--- src/rtl/loctag_pkg.sv ---
// Shared types and helpers for the LocTag reflection slot scheduler.
package loctag_pkg;

  typedef enum logic [2:0] {
    ST_IDLE    = 3'd0,
    ST_GUARD   = 3'd1,
    ST_WAIT    = 3'd2,
    ST_REFLECT = 3'd3,
    ST_TAIL    = 3'd4
  } sched_state_t;

  localparam logic [15:0] LFSR_MASK = 16'hB400;

  // Contention window W = 2^mac_q slots, returned as W-1 so it doubles as a slot mask.
  function automatic logic [2:0] window_mask(input logic [1:0] mac_q);
    logic [3:0] w;
    w = 4'd1 << mac_q;
    return 3'(w - 4'd1);
  endfunction

endpackage

--- src/rtl/loctag_lfsr16.sv ---
// 16-bit Galois LFSR stepping every clock; a zero seed is promoted to 1 so it never locks up.
module loctag_lfsr16
  import loctag_pkg::*;
#(
  parameter logic [15:0] SEED = 16'h7654
) (
  input  logic        clk,
  input  logic        reset,
  output logic [15:0] state
);

  localparam logic [15:0] SEED_EFF = (SEED == 16'h0000) ? 16'h0001 : SEED;

  logic [15:0] state_q;
  logic [15:0] state_d;

  always_comb begin
    state_d = {1'b0, state_q[15:1]};
    if (state_q[0]) begin
      state_d = state_d ^ LFSR_MASK;
    end
  end

  always_ff @(posedge clk) begin
    if (reset) begin
      state_q <= SEED_EFF;
    end else begin
      state_q <= state_d;
    end
  end

  assign state = state_q;

endmodule

--- src/rtl/loctag_slot_sched.sv ---
// Slotted random-access reflection scheduler driving the ctrl_1 reflector pin.
// Optional statistics counters are built when LOCTAG_SCHED_STATS_EN is defined.
module loctag_slot_sched
  import loctag_pkg::*;
#(
  parameter logic [15:0] MAC_SEED        = 16'h7654,
  parameter int          GUARD_CYCLES    = 50,
  parameter int          SLOT_CYCLES     = 500,
  parameter int          MOD_HALF_CYCLES = 25
) (
  input  logic        clk,
  input  logic        reset,
  input  logic        trig_pulse,
  input  logic        enable,
  input  logic [1:0]  mac_q,
  output logic        ctrl_1,
  output logic        busy,
  output logic [2:0]  slot_sel,
  output logic        done,
  output logic [15:0] served_cnt,
  output logic [15:0] drop_cnt
);

  localparam int CNT_N = (SLOT_CYCLES > GUARD_CYCLES) ? SLOT_CYCLES : GUARD_CYCLES;
  localparam int CNT_W = (CNT_N > 1) ? $clog2(CNT_N) : 1;
  localparam int MOD_W = (MOD_HALF_CYCLES > 1) ? $clog2(MOD_HALF_CYCLES) : 1;

  localparam logic [CNT_W-1:0] GUARD_LAST = CNT_W'(GUARD_CYCLES - 1);
  localparam logic [CNT_W-1:0] SLOT_LAST  = CNT_W'(SLOT_CYCLES - 1);
  localparam logic [MOD_W-1:0] MOD_LAST   = MOD_W'(MOD_HALF_CYCLES - 1);

  logic [15:0]  lfsr_state;
  logic         lfsr_unused;

  sched_state_t state_q;
  logic [CNT_W-1:0] cyc_q;
  logic [2:0]   slot_cnt_q;
  logic [2:0]   slot_sel_q;
  logic [2:0]   win_mask_q;
  logic [MOD_W-1:0] mod_q;
  logic         ctrl_q;
  logic         busy_q;
  logic         done_q;

  loctag_lfsr16 #(
    .SEED (MAC_SEED)
  ) u_lfsr (
    .clk   (clk),
    .reset (reset),
    .state (lfsr_state)
  );

  // Only the low three bits pick a slot; the rest feed other consumers of the generator.
  assign lfsr_unused = ^lfsr_state[15:3];

  always_ff @(posedge clk) begin
    if (reset) begin
      state_q    <= ST_IDLE;
      cyc_q      <= '0;
      slot_cnt_q <= '0;
      slot_sel_q <= '0;
      win_mask_q <= '0;
      mod_q      <= '0;
      ctrl_q     <= 1'b0;
      busy_q     <= 1'b0;
      done_q     <= 1'b0;
    end else begin
      done_q <= 1'b0;
      if ((state_q != ST_IDLE) && !enable) begin
        // Abort: drop the reflector immediately and suppress the completion pulse.
        state_q <= ST_IDLE;
        ctrl_q  <= 1'b0;
        busy_q  <= 1'b0;
      end else begin
        case (state_q)
          ST_IDLE: begin
            if (trig_pulse && enable) begin
              slot_sel_q <= lfsr_state[2:0] & window_mask(mac_q);
              win_mask_q <= window_mask(mac_q);
              cyc_q      <= '0;
              slot_cnt_q <= '0;
              busy_q     <= 1'b1;
              state_q    <= ST_GUARD;
            end
          end

          ST_GUARD: begin
            if (cyc_q == GUARD_LAST) begin
              cyc_q <= '0;
              if (slot_sel_q == 3'd0) begin
                state_q <= ST_REFLECT;
                ctrl_q  <= 1'b1;
                mod_q   <= '0;
              end else begin
                state_q <= ST_WAIT;
              end
            end else begin
              cyc_q <= cyc_q + 1'b1;
            end
          end

          ST_WAIT: begin
            if (cyc_q == SLOT_LAST) begin
              cyc_q      <= '0;
              slot_cnt_q <= slot_cnt_q + 3'd1;
              if ((slot_cnt_q + 3'd1) == slot_sel_q) begin
                state_q <= ST_REFLECT;
                ctrl_q  <= 1'b1;
                mod_q   <= '0;
              end
            end else begin
              cyc_q <= cyc_q + 1'b1;
            end
          end

          ST_REFLECT: begin
            if (cyc_q == SLOT_LAST) begin
              cyc_q  <= '0;
              ctrl_q <= 1'b0;
              done_q <= 1'b1;
              // Last-slot test precedes the increment so the 3-bit counter never wraps.
              if (slot_cnt_q == win_mask_q) begin
                state_q <= ST_IDLE;
                busy_q  <= 1'b0;
              end else begin
                state_q    <= ST_TAIL;
                slot_cnt_q <= slot_cnt_q + 3'd1;
              end
            end else begin
              cyc_q <= cyc_q + 1'b1;
              if (mod_q == MOD_LAST) begin
                mod_q  <= '0;
                ctrl_q <= ~ctrl_q;
              end else begin
                mod_q <= mod_q + 1'b1;
              end
            end
          end

          ST_TAIL: begin
            if (cyc_q == SLOT_LAST) begin
              cyc_q <= '0;
              if (slot_cnt_q == win_mask_q) begin
                state_q <= ST_IDLE;
                busy_q  <= 1'b0;
              end else begin
                slot_cnt_q <= slot_cnt_q + 3'd1;
              end
            end else begin
              cyc_q <= cyc_q + 1'b1;
            end
          end

          default: begin
            state_q <= ST_IDLE;
            ctrl_q  <= 1'b0;
            busy_q  <= 1'b0;
          end
        endcase
      end
    end
  end

  assign ctrl_1   = ctrl_q;
  assign busy     = busy_q;
  assign slot_sel = slot_sel_q;
  assign done     = done_q;

`ifdef LOCTAG_SCHED_STATS_EN
  logic [15:0] served_q;
  logic [15:0] drop_q;
  logic        drop_ev;

  assign drop_ev = (state_q != ST_IDLE) && trig_pulse;

  always_ff @(posedge clk) begin
    if (reset) begin
      served_q <= '0;
      drop_q   <= '0;
    end else begin
      if (done_q && (served_q != 16'hFFFF)) begin
        served_q <= served_q + 16'd1;
      end
      if (drop_ev && (drop_q != 16'hFFFF)) begin
        drop_q <= drop_q + 16'd1;
      end
    end
  end

  assign served_cnt = served_q;
  assign drop_cnt   = drop_q;
`else
  assign served_cnt = '0;
  assign drop_cnt   = '0;
`endif

endmodule

--- config.mk ---
export PLATFORM = ihp-sg13g2
export DESIGN_NAME = loctag_slot_sched
export DESIGN_NICKNAME = d
export VERILOG_FILES = /design/src/rtl/loctag_pkg.sv /design/src/rtl/loctag_lfsr16.sv /design/src/rtl/loctag_slot_sched.sv
export SDC_FILE = /design/constraint.sdc
export NUM_CORES = 1
export LEC_CHECK = 0
export BUFFER_PORTS_ARGS = -buffer_cell sg13g2_buf_4
export CAP_MARGIN = 0
export CORE_MARGIN = 30
export CORE_UTILIZATION = 52
export CTS_CLUSTER_SIZE = 5
export DETAILED_ROUTE_END_ITERATION = 10
export HOLD_SLACK_MARGIN = 0.08
export PLACE_DENSITY = 0.78
export SLEW_MARGIN = 20
export SYNTH_ARGS = -nofsm -noshare
export SYNTH_HDL_FRONTEND = slang
export SYNTH_HIERARCHICAL = 1
export SYNTH_SLANG_ARGS = --single-unit
--- constraint.sdc ---
create_clock -name clk -period 1.23 [get_ports clk]
set_clock_uncertainty 0.05 [all_clocks]
set_input_delay 0.246 -clock clk [delete_from_list [all_inputs] [get_ports clk]]
set_output_delay 0.246 -clock clk [all_outputs]
set_load 0.05 [all_outputs]
==> results of run 1 <==
[per-layer routing]
| layer | share of wire | vias up | GRT usage |
|---|---|---|---|
| Metal1 | - | 1308 | - |
| Metal2 | 0.59 | 1096 | 0.162 |
| Metal3 | 0.34 | 103 | 0.0719 |
| Metal4 | 0.065 | 0 | 0.00114 |
| Metal5 | 0 | - | 0 |
[timing repair]
| action | CTS | global route |
|---|---|---|
| gates cloned | 0 | 0 |
| pin swaps | 21 | 36 |
| gates resized for setup | 23 | 37 |
| setup endpoints to repair | 27 | 28 |
| setup buffers | 11 | 16 |
[worst max path at each step]
| stage | endpoint | slack [ns] | cells past startpoint |
|---|---|---|---|
| after floorplan | mod_q[2] | -0.04 | 7 |
| after global placement | slot_cnt_q[1] | -0.05 | 9 |
| after detailed placement | ctrl_1 | -0.08 | 7 |
| after CTS | ctrl_1 | -0.07 | 7 |
| after global routing | state_q[2] | -0.20 | 8 |
| final | state_q[2] | -0.12 | 8 |
[worst max-delay path, delay by kind of cell (launching register included)]
family | cells | cell delay (ns)
buffers and inverters | 2 | 0.22
flip-flops | 1 | 0.19
AND/OR/NAND/NOR | 4 | 0.65
AO/OA/AOI/OAI | 2 | 0.13
[report_power, final]
group	total, mW	internal, mW	switching [mW]
Clock	0.650	0.313	0.337
Combinational	1.15	0.491	0.660
Sequential	2.13	2.09	0.0467
[placed cells by master, fill, tap and decap left out, types with 10 or more instances in the layout]
master,count
buf_1,82
tiehi,45
dfrbpq_1,33
tielo,32
buf_4,21
nor2_1,20
buf_2,18
o21ai_1,15
nand2_1,15
inv_1,14
nand4_1,14
nand3_1,13
a21oi_1,13
nor2b_1,12
dfrbpq_2,12
xnor2_1,10
[state kept, by name, summed over array words and instances, names as in the netlist]
register	count
mod_q	5
done	1
cyc_q	9
state_q	3
slot_cnt_q	3
u_lfsr/state	16
ctrl_1	1
win_mask_q	3
slot_sel	3
busy	1
[final cells by class]
cell class	count	area share
sequential	45	0.353
multi-input combinational	204	0.348
timing repair buffer	116	0.173
tie	77	0.0886
clock buffer	13	0.0253
inverter	11	0.00949
clock inverter	3	0.00259
==> impl_metrics.yaml, run 1 <==
floorplanning:
  die_y_um: 155
  taps: 0
  die_w_um: 155
  core_um2: 8890
  ios: 44
  initial_core_util: 0.525
  num_rows: 25
  dieArea_um2: 24000
setup_path:
  critPathSlowestCell: "dfrbpq_2"
  crit_path_max_fanout: 8
  reg2reg_slack_ns: -0.12
  max_stage_delay_ns: 0.19
  crit_arrival_ns: 1.41
  crit_path_start: "cyc_q[6]"
  path_cells: "and4_1, nand4_1, buf_2, buf_8, o21ai_1, nand3_1, or3_1, a21oi_2"
  r2r_cells: 8
  critical_path_class: "reg2reg"
  r2r_end: "state_q[2]"
  critPathLaunchType: "register"
  timing.rr.start: "cyc_q[6]"
  cp-end-kind: "register"
  critPathRequiredTime_ns: 1.29
routing:
  drc_errors: 0
  wl_metal3_mm: 3.57
  wl_metal2_mm: 6.11
  ant_nets: 0
  drt_iter0_drc: 168
  firstDrtPassIters: 4
  routed_wl_mm: 10.3
  vias: 2507
  viasPerCell: 5.35
  route.detailed.wl_per_inst_um: 22.0
  metal4_length_um: 667
grt:
  grt_pass1_wl_mm: 15.2
  antenna_found_initial: 0
  grt_usage: 0.0561
  grt_max_degree: 9
  globalRoute.totalOverflow: 0
  grt_pass1_vias: 2362
placement:
  place_area_um2: 5680
  post-dp-hpwl_mm: 7.72
  routabilityCongestion: 0.475
  io_buffers: 11
  post-place-ws_ns: -0.0846
  placedCellCount: 431
sta:
  drv_fanout: 0
  relSlewSlack: 0.922
  setup_violations: 15
  hold_viol_final: 0
  period_needed_ns: 1.35
  max_freq_ghz: 0.738
  fin_crit_sh: 1.10
  slew_violations: 0
  tns_ns: -1.16
  tightest_slew_ns: 0.196
  setup_slack_ns: -0.125
  fin_hold_ws_ns: 0.115
  rsz0062_at_grt: "true"
clocking:
  tritoncts: "done"
  htreeDepth: 3
  root_buffer: "buf_4"
  worstSkewPairLatency_ns: 0.23
  cts_buffers: 9
  cts_sinks: 45
  cts_hold_buf: 0
  cts_max_path_buffers: 2
  clkTransAtPathRegs_ns: 0.05
final_layout:
  num_antenna_cells: 0
  finalNetCount: 470
  multi_input_area_um2: 2200
  stdcell_count: 469
  final_area_um2: 6310
  regArea_um2: 2230
  syn_to_final_growth_pct: 35.1
  nFillCells: 409
  fin_util: 0.710
  drive_above_1_share: 0.211
run_status:
  outcome: "complete, but fails checks"
  violations: "setup timing"
pwr:
  p_total_mw: 3.94
  pwr_density_cell_nw_per_um2: 624
  ir_worst_vdd_uv: 4270
  leakage_nw: 197
hold_path:
  hp-class: "in2reg"
  hp-start: "reset"
  min_to: "cyc_q[3]"
  min_path_cells: 2
synthesis:
  avgSynthCellArea_um2: 15.1
  syn_inst: 310
  yosysWarnings: 4
  syn_area_um2: 4670
job:
  cap_viol_max_count: 0
Note: power is estimated with default switching activity, not from simulation.
==> run 2, diff against run 1 <==
--- a/config.mk
+++ b/config.mk
@@ -18,3 +18,4 @@
 export SYNTH_HDL_FRONTEND = slang
 export SYNTH_HIERARCHICAL = 1
 export SYNTH_SLANG_ARGS = --single-unit
+export TNS_END_PERCENT = 30
==> run 2 against run 1 <==
Against the previous run:
- the run still ends with setup timing unresolved
- register-to-register slack about the same
- clock power about the same
- first-iteration DRC count down 0.60%
- utilization down 1.8 points
- fmax up 0.36%
- hold slack better by 0.012 ns
- worst setup slack better by 0.0048 ns
- non-clock buffer count down 3
- die area unchanged
- sequential cell count unchanged
==> impl_metrics.yaml, run 2 (synthesis gave the netlist of run 1 again) <==
run_status:
  outcome: "complete, but fails checks"
  violations: "setup timing"
pwr:
  ir_worst_vdd_uv: 6080
  p_total_mw: 3.81
  pwr_density_cell_nw_per_um2: 620
  leakage_nw: 203
placement:
  routabilityCongestion: 0.477
  post-dp-hpwl_mm: 7.56
  place_area_um2: 5660
  placedCellCount: 427
  post-place-ws_ns: -0.163
  io_buffers: 11
floorplanning:
  core_um2: 8890
  taps: 0
  initial_core_util: 0.525
  dieArea_um2: 24000
  ios: 44
  die_w_um: 155
  die_y_um: 155
  num_rows: 25
clocking:
  worstSkewPairLatency_ns: 0.23
  cts_buffers: 9
  cts_max_path_buffers: 2
  cts_hold_buf: 0
  htreeDepth: 3
  tritoncts: "done"
  root_buffer: "buf_4"
  cts_sinks: 45
  clkTransAtPathRegs_ns: 0.05
routing:
  wl_metal2_mm: 5.88
  vias: 2505
  ant_nets: 0
  viasPerCell: 5.38
  drt_iter0_drc: 167
  firstDrtPassIters: 4
  routed_wl_mm: 10.2
  metal4_length_um: 545
  drc_errors: 0
  wl_metal3_mm: 3.73
  route.detailed.wl_per_inst_um: 21.8
setup_path:
  r2r_cells: 10
  timing.rr.start: "state_q[2]"
  critical_path_class: "reg2reg"
  cp-end-kind: "register"
  path_cells: "buf_1, nor2b_1, and2_1, nand4_1, buf_4, nand4_1, buf_2, buf_1, nand2_1, a21oi_1"
  critPathLaunchType: "register"
  max_stage_delay_ns: 0.22
  crit_path_start: "state_q[2]"
  crit_arrival_ns: 1.40
  critPathRequiredTime_ns: 1.28
  crit_path_max_fanout: 7
  critPathSlowestCell: "dfrbpq_2"
grt:
  grt_pass1_vias: 2434
  grt_pass1_wl_mm: 15.4
  grt_usage: 0.0572
  antenna_found_initial: 0
  grt_max_degree: 9
  globalRoute.totalOverflow: 0
sta:
  setup_violations: 20
  relSlewSlack: 0.917
  max_freq_ghz: 0.741
  tns_ns: -0.888
  hold_viol_final: 0
  fin_crit_sh: 1.10
  setup_slack_ns: -0.120
  slew_violations: 0
  fin_hold_ws_ns: 0.127
  rsz0062_at_grt: "true"
  tightest_slew_ns: 0.208
  period_needed_ns: 1.35
  drv_fanout: 0
final_layout:
  fin_util: 0.692
  final_cell_mix: "84 x buf_1, 45 x tiehi, 34 x dfrbpq_1, 32 x tielo, 23 x buf_4"
  stdcell_count: 466
  largest_reg_flops: 16
  nFillCells: 437
  drive_above_1_share: 0.167
  syn_to_final_growth_pct: 31.7
  finalNetCount: 467
  num_antenna_cells: 0
  final_area_um2: 6150
  final_common_cell: "buf_1"
job:
  cap_viol_max_count: 0
hold_path:
  min_path_cells: 2
  hp-class: "in2reg"
  hp-start: "reset"
-- run 2: worst paths after layout --
kind                          end  slack [ns]
setup / recovery         mod_q[0]       -0.12
setup reg to reg         mod_q[0]       -0.12
hold / removal           cyc_q[0]        0.13
hold reg to reg   u_lfsr/state[3]        0.21
-- run 2: power breakdown --
part	internal (mW)	total, mW	switching (mW)
Combinational	0.408	1.04	0.629
Sequential	2.09	2.13	0.0446
Clock	0.313	0.647	0.334
-- run 2: area by class of cell --
cell class,instances,area (um2),share of cell area
Clock inverter,3,16.3,0.00265
Sequential cell,45,2220,0.362
Timing Repair Buffer,113,1030,0.167
Multi-Input combinational cell,204,2100,0.342
Clock buffer,13,160,0.0260
Tie cell,77,559,0.0908
Inverter,11,59.9,0.00973
-- run 2: what timing repair did --
item	CTS	global route
setup buffers	14	11
setup endpoints to repair	26	28
pin swaps	16	25
gates resized for setup	21	16
cloned	0	0
-- run 2: critical path: cells and delay by family, from the launching register on --
| family | cells | cell delay, ns |
|---|---|---|
| AOI/OAI and AO/OA | 1 | 0.07 |
| DFF | 1 | 0.22 |
| buffers and inverters | 4 | 0.43 |
| and+or+nand+nor | 5 | 0.46 |
-- run 2: metal layers --
layer | vias to the layer above | GRT usage | part of all wire
Metal3 | 103 | 0.0792 | 0.37
Metal2 | 1095 | 0.159 | 0.58
Metal5 | - | 0 | 0.0028
Metal1 | 1304 | - | -
Metal4 | 3 | 0 | 0.054
